The PDK used here is IHP SG13G2 with a modified .lib file: the timing, capacitance and power values were changed, while the .lef, .gds and wire RC files are unchanged. All results below are for the modified .lib, and differ from what the original PDK gives.

File: src/rtl/spi_master_ctrl.sv
// rtl/spi_master_ctrl.sv - single-slave SPI master, one 8-bit full-duplex transfer per start
module spi_master_ctrl #(
    parameter logic [1:0] MODE    = 2'd3,
    parameter int         CLK_DIV = 4
) (
    input  logic       CLK,
    input  logic       reset,
    input  logic       start,
    input  logic [7:0] tx_data,
    input  logic       MISO,
    output logic       SCLK,
    output logic       MOSI,
    output logic       CS,
    output logic       busy,
    output logic       done,
    output logic [7:0] rx_data
);
    localparam logic       CPOL     = MODE[1];
    localparam logic       CPHA     = MODE[0];
    localparam logic [7:0] DIV_LAST = 8'(CLK_DIV - 1);

    typedef enum logic [1:0] {IDLE, SETUP, XFER, HOLD} state_t;

    state_t     state;
    logic [7:0] div_cnt;
    logic [3:0] edge_cnt;
    logic [7:0] tx_shift;
    logic [7:0] rx_shift;
    logic       div_wrap;
    logic       leading;

    assign div_wrap = (div_cnt == DIV_LAST);
    assign leading  = ~edge_cnt[0];

    always_ff @(posedge CLK) begin
        if (!reset) begin
            state    <= IDLE;
            div_cnt  <= 8'd0;
            edge_cnt <= 4'd0;
            tx_shift <= 8'd0;
            rx_shift <= 8'd0;
            SCLK     <= CPOL;
            MOSI     <= 1'b0;
            CS       <= 1'b1;
            busy     <= 1'b0;
            done     <= 1'b0;
            rx_data  <= 8'd0;
        end else begin
            done <= 1'b0;
            case (state)
                IDLE: begin
                    if (start) begin
                        state    <= SETUP;
                        tx_shift <= tx_data;
                        rx_shift <= 8'd0;
                        div_cnt  <= 8'd0;
                        edge_cnt <= 4'd0;
                        CS       <= 1'b0;
                        busy     <= 1'b1;
                        MOSI     <= CPHA ? 1'b0 : tx_data[7];
                    end
                end
                // The SETUP wait ends on the first divider wrap, which is also edge k=0.
                SETUP, XFER: begin
                    if (div_wrap) begin
                        div_cnt  <= 8'd0;
                        SCLK     <= ~SCLK;
                        edge_cnt <= edge_cnt + 4'd1;
                        state    <= (edge_cnt == 4'd15) ? HOLD : XFER;
                        if (leading != CPHA) begin
                            rx_shift <= {rx_shift[6:0], MISO};
                        end else if (CPHA || edge_cnt != 4'd15) begin
                            MOSI     <= CPHA ? tx_shift[7] : tx_shift[6];
                            tx_shift <= {tx_shift[6:0], 1'b0};
                        end
                    end else begin
                        div_cnt <= div_cnt + 8'd1;
                    end
                end
                HOLD: begin
                    if (div_wrap) begin
                        div_cnt <= 8'd0;
                        state   <= IDLE;
                        CS      <= 1'b1;
                        MOSI    <= 1'b0;
                        rx_data <= rx_shift;
                        done    <= 1'b1;
                        busy    <= 1'b0;
                    end else begin
                        div_cnt <= div_cnt + 8'd1;
                    end
                end
                default: state <= IDLE;
            endcase
        end
    end
endmodule

File: config.mk
export PLATFORM = ihp-sg13g2
export DESIGN_NAME = spi_master_ctrl
export DESIGN_NICKNAME = d
export VERILOG_FILES = /design/src/rtl/spi_master_ctrl.sv
export SDC_FILE = /design/constraint.sdc
export NUM_CORES = 1
export LEC_CHECK = 0
export ABC_AREA = 1
export BUFFER_PORTS_ARGS = -buffer_cell sg13g2_buf_2
export CAP_MARGIN = 20
export CORE_MARGIN = 20
export CORE_UTILIZATION = 35
export CTS_CLUSTER_SIZE = 8
export DETAILED_ROUTE_END_ITERATION = 8
export GPL_TIMING_DRIVEN = 0
export LIB_FILES = /design/modified/sg13g2_stdcell_typ_1p20V_25C.lib
export RECOVER_POWER = 50
export SLEW_MARGIN = 15
export SYNTH_ARGS = -nofsm -noshare
export SYNTH_HDL_FRONTEND = slang
export SYNTH_SLANG_ARGS = --single-unit
File: constraint.sdc
create_clock -name CLK -period 1.4 [get_ports CLK]
set_input_delay 0.07 -clock CLK [delete_from_list [all_inputs] [get_ports CLK]]
set_output_delay 0.07 -clock CLK [all_outputs]
set_load 0.01 [all_outputs]
File: ihp-sg13g2_excerpts/config.mk
# Excerpt of ihp-sg13g2/config.mk
# A value set with ?= is a default, which the design's own settings replace.
export DONT_USE_CELLS += \
sg13g2_lgcp_1 \
sg13g2_sighold \
sg13g2_slgcp_1 \
sg13g2_dfrbp_2
export IO_PLACER_V ?= Metal2
export IO_PLACER_H ?= Metal3
export CORE_MARGIN ?= 17.5
export PLACE_DENSITY ?= 0.65
export MIN_ROUTING_LAYER    ?= Metal2
export MAX_ROUTING_LAYER    ?= Metal5
File: ihp-sg13g2_excerpts/tech.lef
# Excerpt of ihp-sg13g2/lef/sg13g2_tech.lef
LAYER Metal2
  TYPE ROUTING ;
  DIRECTION VERTICAL ;
  PITCH 0.48 ;
  WIDTH 0.20 ;
END Metal2
LAYER Metal3
  TYPE ROUTING ;
  DIRECTION HORIZONTAL ;
  PITCH 0.42 ;
  WIDTH 0.20 ;
END Metal3
LAYER Metal4
  TYPE ROUTING ;
  DIRECTION VERTICAL ;
  PITCH 0.48 ;
  WIDTH 0.20 ;
END Metal4
LAYER Metal5
  TYPE ROUTING ;
  DIRECTION HORIZONTAL ;
  PITCH 0.42 ;
  WIDTH 0.20 ;
END Metal5
# Excerpt of ihp-sg13g2/lef/sg13g2_stdcell.lef
SITE CoreSite
  CLASS CORE ;
  SIZE 0.48 BY 3.78 ;
END CoreSite
File: ihp-sg13g2_excerpts/setRC.tcl
# Excerpt of ihp-sg13g2/setRC.tcl
# Resistance in kohm and capacitance in pF, per um of wire. Final timing uses extracted values instead.
set_layer_rc -layer Metal2 -resistance 2.53519E-03 -capacitance 1.69121E-04
set_layer_rc -layer Metal3 -resistance 1.54329E-03 -capacitance 1.82832E-04
set_layer_rc -layer Metal4 -resistance 6.31424E-04 -capacitance 1.66454E-04
set_layer_rc -layer Metal5 -resistance 6.84051E-04 -capacitance 8.57431E-05
set_wire_rc -signal -resistance 2.07259E-03 -capacitance 1.73072E-04
set_wire_rc -clock -resistance 2.48603E-03 -capacitance 1.44812E-04
File: ihp-sg13g2_excerpts/modified/cells.lib
/* modified .lib: these are not the original PDK's values */
/* An excerpt, not the whole library; the values are the modified ones that the flow read. It holds,
   for a selection of cell families, the type with the most instances after synthesis of run 1. Some
   cells of the worst setup path after layout of run 1 are included. Some of that path's arcs have
   their delay table, with only the index points near the path's slews and loads. The other tables
   are samples, cut to their first index points. Everything else is left out. */
/* /design/modified/sg13g2_stdcell_typ_1p20V_25C.lib (modified) */
library (sg13g2_stdcell_typ_1p20V_25C) {
  delay_model : table_lookup;
  capacitive_load_unit (1,pf);
  leakage_power_unit : "1pW";
  time_unit : "1ns";
  voltage_unit : "1V";
  input_threshold_pct_fall : 50;
  input_threshold_pct_rise : 50;
  nom_voltage : 1.2;
  output_threshold_pct_fall : 50;
  output_threshold_pct_rise : 50;
  slew_lower_threshold_pct_fall : 20;
  slew_lower_threshold_pct_rise : 20;
  slew_upper_threshold_pct_fall : 80;
  slew_upper_threshold_pct_rise : 80;
  power_lut_template (POWER_7x7ds1) {
    variable_1 : input_transition_time;
    variable_2 : total_output_net_capacitance;
  }
  lu_table_template (TIMING_DELAY_7x7ds1) {
    variable_1 : input_net_transition;
    variable_2 : total_output_net_capacitance;
  }
  power_lut_template (passive_POWER_7x1ds1) {
    variable_1 : input_transition_time;
  }
  cell (sg13g2_a21oi_1) {
    area : 9.072;
    cell_leakage_power : 75.5548;
    pin (Y) {
      direction : "output";
      function : "!((A1*A2)+B1)";
      timing () {
        related_pin : "A1";
        timing_sense : negative_unate;
        timing_type : combinational;
        cell_rise (TIMING_DELAY_7x7ds1) {
          index_1 ("0.0186, 0.0966, 0.174");
          index_2 ("0.001, 0.0234");
          values ( \
            "0.0403428, 0.153685", \
            "0.0624771, 0.181599", \
            "0.0745935, 0.205069" \
          );
        }
      }
      internal_power () {
        related_pin : "B1";
        rise_power (POWER_7x7ds1) {
          index_1 ("0.0186, 0.0966");
          index_2 ("0.001, 0.0234, 0.039");
          values ( \
            "0.00293236, 0.00351742, 0.00346345", \
            "0.00285463, 0.00319201, 0.00325482" \
          );
        }
      }
    }
    pin (A1) {
      direction : "input";
      capacitance : 0.00343587;
      rise_capacitance : 0.00340395;
      fall_capacitance : 0.00346779;
    }
    pin (A2) {
      direction : "input";
      capacitance : 0.00347642;
      rise_capacitance : 0.00352923;
      fall_capacitance : 0.0034236;
    }
    pin (B1) {
      direction : "input";
      capacitance : 0.00328125;
      rise_capacitance : 0.00336163;
      fall_capacitance : 0.00320088;
    }
  }
  cell (sg13g2_and2_1) {
    area : 9.072;
    cell_leakage_power : 81.1899;
    pin (X) {
      direction : "output";
      function : "(A*B)";
      timing () {
        related_pin : "A";
        timing_sense : positive_unate;
        timing_type : combinational;
        cell_rise (TIMING_DELAY_7x7ds1) {
          index_1 ("0.0186, 0.0966, 0.174");
          index_2 ("0.001, 0.0234, 0.039");
          values ( \
            "0.0609937, 0.124275, 0.164482", \
            "0.0906082, 0.154785, 0.194922", \
            "0.110042, 0.174979, 0.215324" \
          );
        }
      }
    }
    pin (A) {
      direction : "input";
      capacitance : 0.00239001;
      rise_capacitance : 0.00239171;
      fall_capacitance : 0.0023883;
    }
    pin (B) {
      direction : "input";
      capacitance : 0.00238395;
      rise_capacitance : 0.00243413;
      fall_capacitance : 0.00233378;
    }
  }
  cell (sg13g2_buf_1) {
    area : 7.2576;
    cell_leakage_power : 82.7377;
    pin (X) {
      direction : "output";
      function : "A";
    }
    pin (A) {
      direction : "input";
      capacitance : 0.00235393;
      rise_capacitance : 0.00238444;
      fall_capacitance : 0.00232341;
    }
  }
  cell (sg13g2_buf_2) {
    area : 9.072;
    pin (X) {
      direction : "output";
      function : "A";
      timing () {
        related_pin : "A";
        timing_sense : positive_unate;
        timing_type : combinational;
        cell_fall (TIMING_DELAY_7x7ds1) {
          index_1 ("0.0186, 0.0966");
          index_2 ("0.001, 0.0468, 0.078");
          values ( \
            "0.0818039, 0.164241, 0.211326", \
            "0.13042, 0.2146, 0.261798" \
          );
        }
      }
    }
    pin (A) {
      direction : "input";
      capacitance : 0.00272403;
      rise_capacitance : 0.00276952;
      fall_capacitance : 0.00267854;
    }
  }
  cell (sg13g2_dfrbpq_1) {
    area : 48.9888;
    cell_leakage_power : 587.093;
    pin (Q) {
      direction : "output";
      function : "IQ";
      timing () {
        related_pin : "CLK";
        timing_sense : non_unate;
        timing_type : rising_edge;
        cell_rise (TIMING_DELAY_7x7ds1) {
          index_1 ("0.0186, 0.0966, 0.174");
          index_2 ("0.001, 0.0234");
          values ( \
            "0.175069, 0.248143", \
            "0.217149, 0.290866", \
            "0.245898, 0.31948" \
          );
        }
      }
    }
    pin (CLK) {
      direction : "input";
      capacitance : 0.00315744;
      rise_capacitance : 0.00338506;
      fall_capacitance : 0.00289187;
      internal_power () {
        rise_power (passive_POWER_7x1ds1) {
          index_1 ("0.0186, 0.0966");
          values ( \
            "0.00883744, 0.0085284" \
          );
        }
      }
    }
    pin (D) {
      direction : "input";
      capacitance : 0.00161837;
      rise_capacitance : 0.00160686;
      fall_capacitance : 0.00162988;
    }
    pin (RESET_B) {
      direction : "input";
      capacitance : 0.00579879;
      rise_capacitance : 0.00581011;
      fall_capacitance : 0.00578935;
    }
    ff (IQ,IQN) {
      clear : "RESET_B'";
      clocked_on : "CLK";
      next_state : "D";
    }
  }
  cell (sg13g2_inv_1) {
    area : 5.4432;
    cell_leakage_power : 61.7431;
    pin (Y) {
      direction : "output";
      function : "!(A)";
      timing () {
        related_pin : "A";
        timing_sense : negative_unate;
        timing_type : combinational;
        cell_rise (TIMING_DELAY_7x7ds1) {
          index_1 ("0.0186, 0.0966, 0.174");
          index_2 ("0.001, 0.0234");
          values ( \
            "0.0222099, 0.0916887", \
            "0.0430201, 0.137569", \
            "0.053416, 0.173912" \
          );
        }
      }
    }
    pin (A) {
      direction : "input";
      capacitance : 0.00346961;
      rise_capacitance : 0.00353223;
      fall_capacitance : 0.00340701;
    }
  }
  cell (sg13g2_inv_8) {
    area : 18.144;
    pin (Y) {
      direction : "output";
      function : "!(A)";
      timing () {
        related_pin : "A";
        timing_sense : negative_unate;
        timing_type : combinational;
        cell_rise (TIMING_DELAY_7x7ds1) {
          index_1 ("0.0186, 0.0966, 0.174");
          index_2 ("0.001, 0.1872");
          values ( \
            "0.0176382, 0.0913981", \
            "0.0324536, 0.137176", \
            "0.0395316, 0.173516" \
          );
        }
      }
    }
    pin (A) {
      direction : "input";
      capacitance : 0.0271653;
      rise_capacitance : 0.027651;
      fall_capacitance : 0.0266797;
    }
  }
  cell (sg13g2_nand2_1) {
    area : 7.2576;
    cell_leakage_power : 61.7467;
    pin (Y) {
      direction : "output";
      function : "!(A*B)";
    }
    pin (A) {
      direction : "input";
      capacitance : 0.00288593;
      rise_capacitance : 0.00292764;
      fall_capacitance : 0.00284422;
    }
    pin (B) {
      direction : "input";
      capacitance : 0.00297812;
      rise_capacitance : 0.00309603;
      fall_capacitance : 0.0028602;
    }
  }
  cell (sg13g2_nand2_2) {
    area : 10.8864;
    pin (Y) {
      direction : "output";
      function : "!(A*B)";
      timing () {
        related_pin : "A";
        timing_sense : negative_unate;
        timing_type : combinational;
        cell_fall (TIMING_DELAY_7x7ds1) {
          index_1 ("0.0186, 0.0966");
          index_2 ("0.001, 0.0468");
          values ( \
            "0.0297021, 0.137481", \
            "0.0520707, 0.181777" \
          );
        }
      }
    }
    pin (A) {
      direction : "input";
      capacitance : 0.00559162;
      rise_capacitance : 0.00568422;
      fall_capacitance : 0.00549903;
    }
    pin (B) {
      direction : "input";
      capacitance : 0.00571313;
      rise_capacitance : 0.00595231;
      fall_capacitance : 0.00547395;
    }
  }
  cell (sg13g2_nor2_1) {
    area : 7.2576;
    cell_leakage_power : 84.582;
    pin (Y) {
      direction : "output";
      function : "!(A+B)";
      timing () {
        related_pin : "A";
        timing_sense : negative_unate;
        timing_type : combinational;
        cell_fall (TIMING_DELAY_7x7ds1) {
          index_1 ("0.0186, 0.0966, 0.174, 0.3294");
          index_2 ("0.001, 0.0234");
          values ( \
            "0.0186088, 0.056728", \
            "0.0380632, 0.0912028", \
            "0.0492195, 0.117397", \
            "0.0641512, 0.156917" \
          );
        }
      }
      internal_power () {
        related_pin : "B";
        rise_power (POWER_7x7ds1) {
          index_1 ("0.0186, 0.0966");
          index_2 ("0.001, 0.0234");
          values ( \
            "0.00173909, 0.00206437", \
            "0.00167415, 0.00186717" \
          );
        }
      }
    }
    pin (A) {
      direction : "input";
      capacitance : 0.00413532;
      rise_capacitance : 0.00409656;
      fall_capacitance : 0.00417408;
    }
    pin (B) {
      direction : "input";
      capacitance : 0.00396992;
      rise_capacitance : 0.00407017;
      fall_capacitance : 0.00386966;
    }
  }
  cell (sg13g2_o21ai_1) {
    area : 9.072;
    cell_leakage_power : 77.2504;
    pin (Y) {
      direction : "output";
      function : "!((A1+A2)*B1)";
      timing () {
        related_pin : "A1";
        timing_sense : negative_unate;
        timing_type : combinational;
        cell_rise (TIMING_DELAY_7x7ds1) {
          index_1 ("0.0186, 0.0966");
          index_2 ("0.001, 0.0234, 0.039");
          values ( \
            "0.0561469, 0.187847, 0.278027", \
            "0.0800926, 0.215067, 0.305484" \
          );
        }
      }
    }
    pin (A1) {
      direction : "input";
      capacitance : 0.00354013;
      rise_capacitance : 0.00363739;
      fall_capacitance : 0.00344287;
    }
    pin (A2) {
      direction : "input";
      capacitance : 0.00350763;
      rise_capacitance : 0.00370392;
      fall_capacitance : 0.00331134;
    }
    pin (B1) {
      direction : "input";
      capacitance : 0.00337011;
      rise_capacitance : 0.0034646;
      fall_capacitance : 0.00327562;
    }
  }
  cell (sg13g2_tiehi) {
    area : 7.2576;
    cell_leakage_power : 49.9368;
    pin (L_HI) {
      direction : "output";
      function : "1";
    }
  }
  cell (sg13g2_xnor2_1) {
    area : 14.5152;
    cell_leakage_power : 253.197;
    pin (Y) {
      direction : "output";
      function : "!(A^B)";
      timing () {
        related_pin : "A";
        timing_sense : non_unate;
        timing_type : combinational;
        cell_rise (TIMING_DELAY_7x7ds1) {
          index_1 ("0.0186, 0.0966, 0.174");
          index_2 ("0.001, 0.0234, 0.039");
          values ( \
            "0.0669072, 0.22929, 0.339907", \
            "0.100783, 0.268857, 0.379921", \
            "0.121828, 0.303031, 0.415055" \
          );
        }
      }
    }
    pin (A) {
      direction : "input";
      capacitance : 0.00567801;
      rise_capacitance : 0.00571153;
      fall_capacitance : 0.00564449;
    }
    pin (B) {
      direction : "input";
      capacitance : 0.00513919;
      rise_capacitance : 0.00516071;
      fall_capacitance : 0.00511768;
    }
  }
}
# results with the modified .lib
Yosys cells after proc, flatten, opt, wreduce, memory -nomap -nowiden --
Cells that the tools add are included.
Storage, ports and cells: register bits 43, input bits 12, output and inout bits 13, logic and storage cells 66
Cells by class: add/sub/neg operators 2, equality and inequality tests 10, multiplexer cells 28, bitwise operators 1, reduce and logical (&&, ||, !) cells 14
Operator list (number):
- 2-to-1 mux 8 bit | 7
- case mux 8 bit (2 select lines) | 3
- AND reduction 4 bit | 3
- inequality test 2 bit (second input constant) | 5
- AND reduction 3 bit | 3
- adder 8 x 1 -> 8 bit (second input constant) | 1
- equality test 8 x 2 -> 1 bit (second input constant) | 1
- 2-to-1 mux 1 bit | 8
- 2-to-1 mux 4 bit | 2
- case mux 4 bit (2 select lines) | 1
- 2-to-1 mux 2 bit | 3
- case mux 2 bit (3 select lines) | 1
- AND reduction 2 bit | 3
- adder 4 x 1 -> 4 bit (second input constant) | 1
- equality test 2 bit (second input constant) | 2
- equality test 4 bit (second input constant) | 1
- case mux 1 bit (2 select lines) | 2
- nonzero test 2 bit | 2
- case mux 1 bit (3 select lines) | 1
- OR reduction 3 bit | 1
- equality test 2 x 1 -> 1 bit (second input constant) | 1
- logical NOT 2 bit | 1
- OR reduction 2 bit | 1
- inverter 1 bit | 1

Depth between registers and ports, before layout --
Gate-level depths: netlist of run 1.
depth after elaboration 4, gate-level depth with buffers 9, gate-level depth less buffers 9

Least setup slack after synthesis of run 1 --
OpenSTA, ideal clock, no wires.
path kind flip-flop to flip-flop, from register state[0], to register rx_shift[0], library setup time 0.136 ns, data arrival time 0.942 ns, data required time 1.264 ns, slack 0.322 ns, stages on the path, launching flop included 10, buffers on the path 1, period minus slack after synthesis 1.078 ns, path through dfrbpq_1 nor2_2 inv_8 nand2_2 nor3_2 nor2_2 buf_8 nor3_1 nor2_1 nor2_1
Between the ends: cells in the longest elaborated chain, start to end 4, elaborated cells on any way between the ends 10, classes of those cells eq/ne (5); mux (1); reduce/logical (4)
RTL lines:
- from (decl) | RTL line 24 | state_t state;
- from (signal assigned) | RTL line 69 | state <= (edge_cnt == 4'd15) ? HOLD : XFER;
- equality test 2 x 1 -> 1 bit or equality test 2 bit (tied branches) | RTL line 50 | case (state)
- OR reduction 2 bit | RTL line 50
- inequality test 2 bit (no line) or nonzero test 2 bit (tied branches)
- AND reduction 4 bit (no line)
- to (signal assigned) | RTL line 71 | rx_shift <= {rx_shift[6:0], MISO};
- to (decl) | RTL line 28 | logic [7:0] rx_shift;
Several ways; a longest one is shown, not always the timed one. A chain may end at the register's enable or synchronous reset.

Final worst setup path of run 1 --
from register state[0], to register rx_shift[2]
The elaborated chain is that of the path after synthesis.

The excerpt's cells in the synthesized netlist of run 1 --
Instances and area:
- nor2_1 | number 54, total area 391.9 µm²
- dfrbpq_1 | number 43, total area 2106.5 µm²
- inv_1 | number 35, total area 190.5 µm²
- a21oi_1 | number 24, total area 217.7 µm²
- nand2_1 | number 17, total area 123.4 µm²
- o21ai_1 | number 11, total area 99.8 µm²
- nand2_2 | number 4, total area 43.5 µm²
- buf_1 | number 4, total area 29.0 µm²
- inv_8 | number 1, total area 18.1 µm²
- xnor2_1 | number 1, total area 14.5 µm²
- and2_1 | number 1, total area 9.1 µm²
- tiehi | number 1, total area 7.3 µm²
- types not in the excerpt (12) | number 68, total area 694.8 µm²
- all cells | number 264, total area 3946.2 µm²

Worst setup path after layout of run 1, arc by arc --
Loads are pin plus wire capacitance. Wire resistance can move a delay away from a plain table lookup.
Start of the path: path kind flip-flop to flip-flop, launch clock arrival 0.3178 ns
Arcs:
- dfrbpq_1 | timing arc CLK->Q, transitions rise->rise, input wire delay 0.0000 ns, input slew 0.0640 ns, output load 0.0206 pF, cell delay 0.2638 ns, output arrival 0.5816 ns
- nor2_2 | timing arc B->Y, transitions rise->fall, input wire delay 0.0002 ns, input slew 0.1020 ns, output load 0.0399 pF, cell delay 0.0832 ns, output arrival 0.6650 ns
- inv_8 | timing arc A->Y, transitions fall->rise, input wire delay 0.0004 ns, input slew 0.0594 ns, output load 0.0420 pF, cell delay 0.0451 ns, output arrival 0.7104 ns
- nand2_2 | timing arc A->Y, transitions rise->fall, input wire delay 0.0001 ns, input slew 0.0372 ns, output load 0.0300 pF, cell delay 0.1064 ns, output arrival 0.8170 ns
- nor3_2 | timing arc B->Y, transitions fall->rise, input wire delay 0.0002 ns, input slew 0.1069 ns, output load 0.0194 pF, cell delay 0.1300 ns, output arrival 0.9472 ns
- nor2_2 | timing arc B->Y, transitions rise->fall, input wire delay 0.0004 ns, input slew 0.1208 ns, output load 0.0364 pF, cell delay 0.0851 ns, output arrival 1.0327 ns
- buf_8 | timing arc A->X, transitions fall->fall, input wire delay 0.0003 ns, input slew 0.0689 ns, output load 0.0152 pF, cell delay 0.1234 ns, output arrival 1.1563 ns
- buf_2 | timing arc A->X, transitions fall->fall, input wire delay 0.0000 ns, input slew 0.0307 ns, output load 0.0492 pF, cell delay 0.1752 ns, output arrival 1.3315 ns
- nor3_1 | timing arc C->Y, transitions fall->rise, input wire delay 0.0007 ns, input slew 0.1128 ns, output load 0.0073 pF, cell delay 0.1051 ns, output arrival 1.4373 ns
- nor2_1 | timing arc A->Y, transitions rise->fall, input wire delay 0.0001 ns, input slew 0.1006 ns, output load 0.0049 pF, cell delay 0.0480 ns, output arrival 1.4854 ns
- inv_1 | timing arc A->Y, transitions fall->rise, input wire delay 0.0000 ns, input slew 0.0301 ns, output load 0.0018 pF, cell delay 0.0280 ns, output arrival 1.5134 ns
At the end point: data arrival time 1.5135 ns, data required time 1.6028 ns, slack 0.0893 ns

# results with the modified .lib
==> results of run 1 <==
==> area by class of cell <==
class                   count  share of cell area [%]
inverters                  39                    4.78
multi-input cells         173                    31.0
clock inverters             5                   0.565
plain buffers               8                    2.37
clock buffers               9                    2.71
repair buffers             45                    8.32
flip-flops and latches     43                    43.8
tie cells                  43                    6.48
==> metal layers <==
metal / up-vias / global-route usage [%]
Metal1: 1032 / -
Metal2: 791 / 11.0
Metal3: 26 / 7.95
Metal4: 0 / 0.0647
Metal5: - / 0
==> timing repair <==
action | in CTS | in global routing
endpoints found under the hold margin | 6 | 0
pin swaps | 2 | 1
hold buffers | 4 | 0
endpoints found under the setup margin | 19 | 21
gates resized for setup | 6 | 2
setup buffers | 4 | 3
==> critical path, delay by kind of cell (launching register included) <==
| kind | cells | cell delay [ns] |
|---|---|---|
| flops | 1 | 0.26 |
| simple gates | 6 | 0.57 |
| buf+inv | 4 | 0.38 |
==> cells in the mapped netlist (all sizes together) <==
master,instances,area [µm²]
o21ai,11,99.8
nand3,2,18.1
a22oi,2,21.7
dfrbpq,43,2110
nor2b,11,103
nor3,37,343
nor2,61,468
a21oi,24,218
xnor2,1,14.5
nor4,1,10.9
xor2,1,14.5
and2,1,9.07
inv,39,230
nand2,21,167
tiehi,1,7.26
buf,8,114
==> logic make-up (layout without fill, tap and decap cells) <==
group | Yosys count | in the layout | synth area share, %
compound gates | 37 | 37 | 8.60
other cells | 1 | 43 | 0.184
xor+xnor | 2 | 2 | 0.736
simple gates | 134 | 134 | 28.4
buf+inv | 47 | 106 | 8.74
flops | 43 | 43 | 53.4
==> flip-flops by register name, summed over array words and instances (netlist names) <==
name      count
CS            1
busy          1
MOSI          1
edge_cnt      4
rx_shift      8
rx_data       8
done          1
SCLK          1
state         2
div_cnt       8
tx_shift      8
==> worst min path at each step <==
stage / start / end / slack [ns]
2_1_floorplan: reset / tx_shift[5] / 0.20
3_3_place_gp: edge_cnt[3] / edge_cnt[3] / 0.30
3_5_place_dp: tx_shift[7] / tx_shift[7] / 0.31
4_1_cts: reset / rx_shift[1] / 0.02
5_1_grt: reset / rx_shift[1] / 0.03
6_report: reset / rx_shift[1] / 0.05
==> power groups by stage <==
stage	Sequential (µW)	Clock, µW	Combinational, µW
after floorplan	1380	0	139
after global placement	1390	0	183
after detailed placement	1390	0	193
after CTS	1360	534	205
after global routing	1360	582	232
final	1360	507	205
==> per-stage QoR <==
step                      area (µm²)  setup slack [ns]  util, %
final                           4820            0.0893     44.7
after global routing            4820           0.00481     44.7
after CTS                       4810            0.0230     44.7
after detailed placement        4540            -0.143     42.1
after global placement          4470             0.141     41.5
after floorplan                 4250             0.322        -
==> flow_summary_export.csv, run 1 <==
group,metric,value,unit
placed_design,port_buffers,24,
power_and_ir_drop,design_power_total,2070,µW
sta,pins_over_their_fanout_limit,0,
setup_path,critical-path-max-stage-delay,0.26,ns
global_route,grt_start_max_net_pins,9,
setup_path,cp.arrival,1.51,ns
worst_hold_path,holdPathStages,5,
sta,layout_min_cycle_time,1.31,ns
layout,num-fill-cells,677,
drt,routed-wl-metal3,3.21,mm
power_and_ir_drop,comb_power_share,9.9,%
run,drv_cap,0,
power_and_ir_drop,p_switching,458,µW
sta,grt_setup_unrepaired,"false",
layout,total_nets_final,374,
clock_tree,cts_tree,"done",
global_route,grt_antenna_before_repair,0,
setup_path,crit_path_cell_trace,"nor2_2 -> inv_8 -> nand2_2 -> nor3_2 -> nor2_2 -> buf_8 -> buf_2 -> nor3_1 -> nor2_1 -> inv_1",
synthesis,summed_instance_area_of_the_synthesized_netlist,3950,µm²
synthesis,syn-instance-count,264,
sta,clock-skew-final,0.00665,ns
setup_path,class_of_the_most_critical_setup_path,"flop to flop",
clock_tree,htreeDepth,3,
synthesis,synth_sequential_area_ratio,53.4,%
layout,layout.cells.most_common_list,"53 x nor2_1, 43 x tiehi, 41 x dfrbpq_1",
synthesis,synth.avg_cell_area,14.9,µm²
global_route,grt_pass1_vias,1981,
synthesis,flip_flop_and_latch_count_after_synthesis,43,
status,status,"finished, final reports clean",
clock_tree,worst_skew_pair.late_latency,0.32,ns
clock_tree,cts_sinks,43,
sta,period_share,93.6,%
setup_path,critical-path-slowest-cell,"dfrbpq_1",
synthesis,synth_warn,1,
sta,hold-worst-slack,0.0540,ns
global_route,grt_remaining_overflow,0,
setup_path,critPathCaptureType,"flop",
die,die_h,146,µm
drt,post-route-drc-count,0,
placed_design,replace_congestion,0.496,
setup_path,worstSetupStartpoint,"state[0]",
power_and_ir_drop,seq_power_share,65.6,%
drt,routed_wirelength,6.89,mm
die,core_area,10800,µm²
drt,highest_layer,"Metal4",
die,initial_utilization,36.6,%
layout,layout-area-overhead-vs-synth,22.1,%
sta,fin_setup_tns,0,ns
die,design.die.area,21400,µm²
drt,routed_wire_length_per_instance,18.9,µm
sta,achievable-frequency,763,MHz
sta,slew-limit-headroom,87.6,%
clock_tree,cts_inserted_buffers,9,
die,placementRows,27,
power_and_ir_drop,leakagePower,0.339,µW
global_route,grtUsageTotal,4.67,%
power_and_ir_drop,vdd_ir_drop_max,0.00296,V
clock_tree,max-clock-path-buffers,2,
sta,final_max_slew_viol_count,0,
setup_path,r2r-start,"state[0]",
layout,mostFrequentLayoutCell,"nor2_1",
global_route,grt_first_pass_wirelength,11.5,mm
layout,antenna_cells_inserted,0,
die,tapcell.inserted,0,
power_and_ir_drop,power_frac_clock,24.5,%
setup_path,worstReg2RegEnd,"rx_shift[2]",
sta,setup_violations,0,
drt,wl_metal2,3.54,mm
power_and_ir_drop,power_density,431,nW/µm²
setup_path,worst_reg_to_reg_cells,10,
setup_path,worst_setup_path_start_kind,"flop",
setup_path,cp-endpoint,"rx_shift[2]",
worst_hold_path,min-delay-path-class,"input pin to flop",
sta,final-hold-violation-count,0,
clock_tree,clk_root_buffer_cell,"buf_4",
drt,detail_route.first_pass.iterations,4,
layout,finalNonFillerCells,365,
power_and_ir_drop,intPower,1620,µW
die,ioPinCount,25,
setup_path,critPathRequiredTime,1.60,ns
setup_path,r2r_slack,0.09,ns
layout,ff_latch_area,2110,µm²
power_and_ir_drop,switching_share,22.1,%
drt,drt-vias-per-instance,5.07,
drt,postRouteAntennaNets,0,
sta,worst_pin_slew,0.312,ns
synthesis,number_of_library_cell_types_mapped_by_synthesis,24,
placed_design,hpwl,5.28,mm
setup_path,critical-path-top-cell-by-count,"nor2_2",
die,dieWidth,146,µm
layout,multi_input_comb_area,1490,µm²
drt,via_count,1849,
drt,dr.first_iter.drc_count,98,
clock_tree,cts.reportedPaths.clkPinSlew,0.07,ns
drt,routed-wl-metal4,138,µm
setup_path,path_max_fanout,8,
placed_design,dp.cells,340,
layout,drive_gt1_share,13.2,%
Note: power is estimated with default switching activity, not from simulation.
==> run 2, diff against run 1 <==
--- a/config.mk
+++ b/config.mk
@@ -8,7 +8,6 @@
 export ABC_AREA = 1
 export BUFFER_PORTS_ARGS = -buffer_cell sg13g2_buf_2
 export CAP_MARGIN = 20
-export CORE_MARGIN = 20
 export CORE_UTILIZATION = 35
 export CTS_CLUSTER_SIZE = 8
 export DETAILED_ROUTE_END_ITERATION = 8
# results with the modified .lib
==> run 2 against run 1 <==
- non-clock buffer count fell by 2
- die area fell by 6.7%
- largest power group unchanged
- largest cell class unchanged
- sequential share of layout area up 0.19 points
- global-route usage grew 0.36 points
- wire length fell by 1.9%
- highest routed layer unchanged
- critical path type unchanged
- clock skew is 0.00062 ns lower
==> flow_summary_export.csv, run 2 (synthesis gave the netlist of run 1 again) <==
group,metric,value,unit
status,status,"finished, final reports clean",
global_route,grt_first_pass_wirelength,11.0,mm
layout,drive_gt1_share,12.4,%
placed_design,placement.setup.worst_slack,-0.106,ns
global_route,grt_pass1_vias,1858,
sta,grt_setup_unrepaired,"false",
drt,routed_wirelength,6.76,mm
sta,worst_pin_slew,0.343,ns
drt,detail_route.first_pass.iterations,4,
sta,fin_setup_tns,0,ns
setup_path,crit_path_cell_trace,"nor2_2 -> inv_8 -> nand2_2 -> nor2_2 -> buf_1 -> nor2_2 -> nor2_1 -> nor2b_1 -> nor2_1",
global_route,grt-busiest-layer,"Metal2",
drt,routed_wire_length_per_instance,18.6,µm
clock_tree,cts_sinks,43,
sta,setup_ws,0.103,ns
setup_path,critical-path-top-cell-by-count,"nor2_2",
layout,mostFrequentLayoutCell,"nor2_1",
setup_path,cp.arrival,1.49,ns
sta,period_share,92.7,%
layout,antenna_cells_inserted,0,
global_route,grt_util_metal4,0,%
die,tapcell.inserted,0,
setup_path,path_max_fanout,8,
setup_path,worstSetupStartpoint,"state[0]",
layout,layout.cells.most_common_list,"53 x nor2_1, 43 x dfrbpq_1, 43 x tiehi",
clock_tree,cts_tree,"done",
global_route,grt_remaining_overflow,0,
clock_tree,worst_skew_pair.late_latency,0.33,ns
layout,layout.core_utilization,44.4,%
die,design.die.area,19900,µm²
worst_hold_path,min-delay-path-class,"input pin to flop",
placed_design,port_buffers,24,
drt,dr.first_iter.drc_count,126,
setup_path,r2r-start,"state[0]",
sta,pins_over_their_fanout_limit,0,
die,ioPinCount,25,
die,die_h,141,µm
global_route,use_metal2,12.3,%
clock_tree,cts_inserted_buffers,9,
layout,layout-area-overhead-vs-synth,21.3,%
clock_tree,max-clock-path-buffers,2,
drt,postRouteAntennaNets,0,
setup_path,class_of_the_most_critical_setup_path,"flop to flop",
die,placementRows,27,
sta,final_max_slew_viol_count,0,
setup_path,worst_setup_path_start_kind,"flop",
global_route,metal3_usage_grt,8.25,%
setup_path,critPathRequiredTime,1.59,ns
sta,slew-limit-headroom,86.3,%
global_route,grt_start_max_net_pins,9,
clock_tree,htreeDepth,3,
setup_path,critical-path-slowest-cell,"buf_1",
placed_design,replace_congestion,0.479,
clock_tree,cts.reportedPaths.clkPinSlew,0.07,ns
drt,post-route-drc-count,0,
global_route,grtUsageTotal,5.03,%
global_route,grt_antenna_before_repair,0,
drt,routed-wl-metal4,104,µm
run,drv_cap,0,
sta,clock-skew-final,0.00603,ns
die,dieWidth,141,µm
die,core_area,10800,µm²
power_and_ir_drop,vdd_ir_drop_max,0.00482,V
sta,final-hold-violation-count,0,
setup_path,critical-path-max-stage-delay,0.29,ns
sta,setup_violations,0,
layout,total_nets_final,372,
die,initial_utilization,36.6,%
sta,achievable-frequency,771,MHz
worst_hold_path,timing.hold.worst.start,"MISO",
drt,wl_metal2,3.68,mm
sta,layout_min_cycle_time,1.30,ns
sta,hold-worst-slack,0.0168,ns
drt,via_count,1800,
placed_design,hpwl,5.24,mm
power_and_ir_drop,power_density,431,nW/µm²
drt,routed-wl-metal3,2.98,mm
setup_path,r2r_slack,0.10,ns
clock_tree,clk_root_buffer_cell,"buf_4",
drt,drt-vias-per-instance,4.96,
power_and_ir_drop,leakagePower,0.337,µW
setup_path,critPathCaptureType,"flop",
run 2: changes by cell type in the layout (fill, tap and decap cells not counted):
cell           before  now
dfrbpq_2            2    0
dlygate4sd3_1       4    3
dfrbpq_1           41   43
buf_2              13   12
run 2: routing by layer:
| layer | up-vias | share of wire [%] |
|---|---|---|
| Metal1 | 1022 | - |
| Metal2 | 751 | 54 |
| Metal3 | 27 | 44 |
| Metal4 | 0 | 1.5 |
| Metal5 | - | 0 |
run 2: path summary, 6_finish.rpt:
path                       to  cells past startpoint
setup / recovery  tx_shift[0]                      9
hold / removal    rx_shift[0]                      5
setup reg to reg  tx_shift[0]                      9
hold reg to reg    rx_data[3]                      2
run 2: power breakdown:
part	internal [µW]	switching (µW)
Sequential	1350	14.2
Clock	201	298
Combinational	65.4	138
Total	1610	451
run 2: through the flow:
stage,power (µW),cell area (µm²),std cells
after floorplan,1520,4250,306
after detailed placement,1580,4540,340
after CTS,2080,4780,360
after global placement,1570,4470,330
final,2060,4790,363
after global routing,2160,4790,363
run 2: cell type report:
| type | count | area, µm² |
|---|---|---|
| tie cells | 43 | 312 |
| inverters | 39 | 230 |
| clock inverters | 5 | 27.2 |
| plain buffers | 8 | 114 |
| flip-flops and latches | 43 | 2110 |
| multi-input cells | 173 | 1490 |
| clock buffers | 9 | 131 |
| repair buffers | 43 | 376 |
| fillers | 699 | 5990 |
run 2: critical path: cells and delay by family, from the launching register on:
kind / cells / cell delay (ns)
AND/OR/NAND/NOR: 7 / 0.57
buffers and inverters: 2 / 0.34
flip-flops: 1 / 0.26
run 2: timing repair:
action | CTS | global route
gates resized for setup | 4 | 3
setup buffers | 3 | 3
hold buffers | 3 | 0
pin swaps | 2 | 1
endpoints found under the hold margin | 5 | 0
setup endpoints to repair | 19 | 23
==> run 3, diff against run 2 <==
--- a/config.mk
+++ b/config.mk
@@ -13,7 +13,7 @@
 export DETAILED_ROUTE_END_ITERATION = 8
 export GPL_TIMING_DRIVEN = 0
 export LIB_FILES = /design/modified/sg13g2_stdcell_typ_1p20V_25C.lib
-export RECOVER_POWER = 50
+export RECOVER_POWER = 25
 export SLEW_MARGIN = 15
 export SYNTH_ARGS = -nofsm -noshare
 export SYNTH_HDL_FRONTEND = slang
==> constraint.sdc (replaced) <==
create_clock -name CLK -period 1.23 [get_ports CLK]
set_input_delay 0.0615 -clock CLK [delete_from_list [all_inputs] [get_ports CLK]]
set_output_delay 0.0615 -clock CLK [all_outputs]
set_load 0.01 [all_outputs]
# results with the modified .lib
==> run 3 against run 2 <==
- sequential power increased by 14%
- maximum frequency increased by 5.5%
- register-to-register slack got worse by 0.10 ns
- sequential share of layout area decreased by 3.0 points
- critical path depth increased by 2
- wire length increased by 6.1%
- total power increased by 17%
- largest cell class unchanged
==> flow_summary_export.csv, run 3 (synthesis gave the netlist of run 1 again) <==
group,metric,value,unit
setup_path,r2r_slack,0.0002,ns
drt,drt-vias-per-instance,4.92,
sta,pins_over_their_fanout_limit,0,
setup_path,crit_path_cell_trace,"nor2_2 -> inv_8 -> nand2_2 -> nor3_2 -> nor2_2 -> buf_1 -> nor2_2 -> buf_8 -> nor2_1 -> nor2_1 -> nor2_1",
clock_tree,max-clock-path-buffers,2,
status,status,"finished, final reports clean",
placed_design,post_dp_cell_area,4540,µm²
placed_design,hpwl,5.24,mm
layout,num-fill-cells,678,
power_and_ir_drop,leakagePower,0.322,µW
global_route,grt_antenna_before_repair,0,
setup_path,critical-path-max-stage-delay,0.24,ns
die,tapcell.inserted,0,
setup_path,critPathRequiredTime,1.42,ns
global_route,use_metal2,12.6,%
die,design.die.area,19900,µm²
clock_tree,cts_sinks,43,
setup_path,worstReg2RegEnd,"rx_shift[0]",
layout,layout.cells.most_common_list,"43 x tiehi, 43 x nor2_1, 39 x inv_1",
setup_path,cp.arrival,1.42,ns
layout,antenna_cells_inserted,0,
sta,final-hold-violation-count,0,
drt,dr.first_iter.drc_count,102,
sta,final_max_slew_viol_count,0,
die,die_h,141,µm
die,dieWidth,141,µm
layout,final_design_area_no_fill,5170,µm²
worst_hold_path,timing.hold.worst.start,"reset",
drt,routed_wire_length_per_instance,18.8,µm
global_route,grt_start_max_net_pins,9,
drt,detail_route.first_pass.iterations,4,
layout,finalNonFillerCells,382,
drt,wl_metal2,3.95,mm
die,placementRows,27,
drt,via_count,1879,
global_route,grtUsageTotal,5.11,%
global_route,grt_first_pass_wirelength,11.2,mm
die,ioPinCount,25,
placed_design,replace_congestion,0.479,
layout,drive_gt1_share,21.7,%
die,core_area,10800,µm²
run,drv_cap,0,
die,initial_utilization,36.6,%
clock_tree,clk_root_buffer_cell,"buf_4",
clock_tree,htreeDepth,3,
sta,setup_violations,0,
clock_tree,worst_skew_pair.late_latency,0.33,ns
drt,routed_wirelength,7.17,mm
sta,clock-skew-final,0.00848,ns
sta,achievable-frequency,813,MHz
clock_tree,cts_tree,"done",
sta,worst_pin_slew,0.307,ns
sta,slew-limit-headroom,87.7,%
layout,total_nets_final,391,
sta,hold-worst-slack,0.0373,ns
setup_path,critical-path-slowest-cell,"dfrbpq_2",
worst_hold_path,hold-path-endpoint,"rx_shift[1]",
setup_path,worst_reg_to_reg_cells,11,
global_route,grt_remaining_overflow,0,
drt,postRouteAntennaNets,0,
drt,post-route-drc-count,0,
clock_tree,cts_inserted_buffers,9,
setup_path,class_of_the_most_critical_setup_path,"flop to flop",
global_route,grt-busiest-layer,"Metal2",
sta,layout_min_cycle_time,1.23,ns
sta,grt_setup_unrepaired,"true",
sta,period_share,100,%
setup_path,worst_setup_path_start_kind,"flop",
power_and_ir_drop,power_density,467,nW/µm²
power_and_ir_drop,design_power_total,2410,µW
global_route,grt_pass1_vias,1877,
setup_path,path_max_fanout,8,
setup_path,r2r-start,"state[0]",
power_and_ir_drop,vdd_ir_drop_max,0.00347,V
layout,layout-area-overhead-vs-synth,31.0,%
global_route,grt_util_metal4,0,%
drt,routed-wl-metal3,3.08,mm
worst_hold_path,holdPathStages,5,
global_route,metal3_usage_grt,8.27,%
drt,routed-wl-metal4,144,µm
clock_tree,cts.reportedPaths.clkPinSlew,0.07,ns
sta,fin_setup_tns,0,ns
worst_hold_path,min-delay-path-class,"input pin to flop",
placed_design,dp.cells,340,
placed_design,port_buffers,24,
setup_path,critPathCaptureType,"flop",
==> run 3: power by group <==
part | internal [µW] | switching [µW]
combinational | 107 | 176
clock | 229 | 349
sequential | 1530 | 17.7
==> run 3: layer usage <==
layer / share of wire (%) / vias to the layer above
Metal1: - / 1063
Metal2: 55 / 790
Metal3: 43 / 26
Metal4: 2.0 / 0
Metal5: 0 / -
==> run 3: worst max-delay path by stage <==
stage          cells past startpoint  slack, ns          end       start
2_1_floorplan                      9       0.15  rx_shift[0]    state[0]
3_5_place_dp                      10      -0.28     state[0]    state[0]
3_3_place_gp                       9      -0.02  rx_shift[0]    state[0]
5_1_grt                           11      -0.06  rx_shift[0]    state[0]
6_report                          11     0.0002  rx_shift[0]    state[0]
4_1_cts                            9      0.006   rx_data[6]  div_cnt[1]
==> run 3: area by class of cell <==
class | count | area (µm²) | area share [%]
Inverter | 39 | 236 | 4.56
Sequential cell | 43 | 2120 | 41.0
Buffer | 8 | 114 | 2.21
Tie cell | 43 | 312 | 6.04
Timing Repair Buffer | 62 | 657 | 12.7
Multi-Input combinational cell | 173 | 1570 | 30.4
Clock inverter | 5 | 27.2 | 0.527
Clock buffer | 9 | 131 | 2.53
==> run 3: metrics by stage <==
stage	util (%)	worst slack [ns]
floorplan	-	0.152
CTS	45.2	0.00611
global route	48.0	-0.0633
global placement	41.5	-0.0151
detailed placement	42.1	-0.276
finish	48.0	0.000176
==> run 3: what timing repair did <==
item	in CTS	in global routing
hold buffers	4	0
setup endpoints to repair	27	30
setup buffers	8	16
gates resized for setup	15	35
hold endpoints to repair	6	0
pin swaps	4	9
==> run 3: critical path, delay by kind of cell, from the launching register on <==
family	cells	cell delay [ns]
buf+inv	3	0.33
flops	1	0.24
simple gates	8	0.51
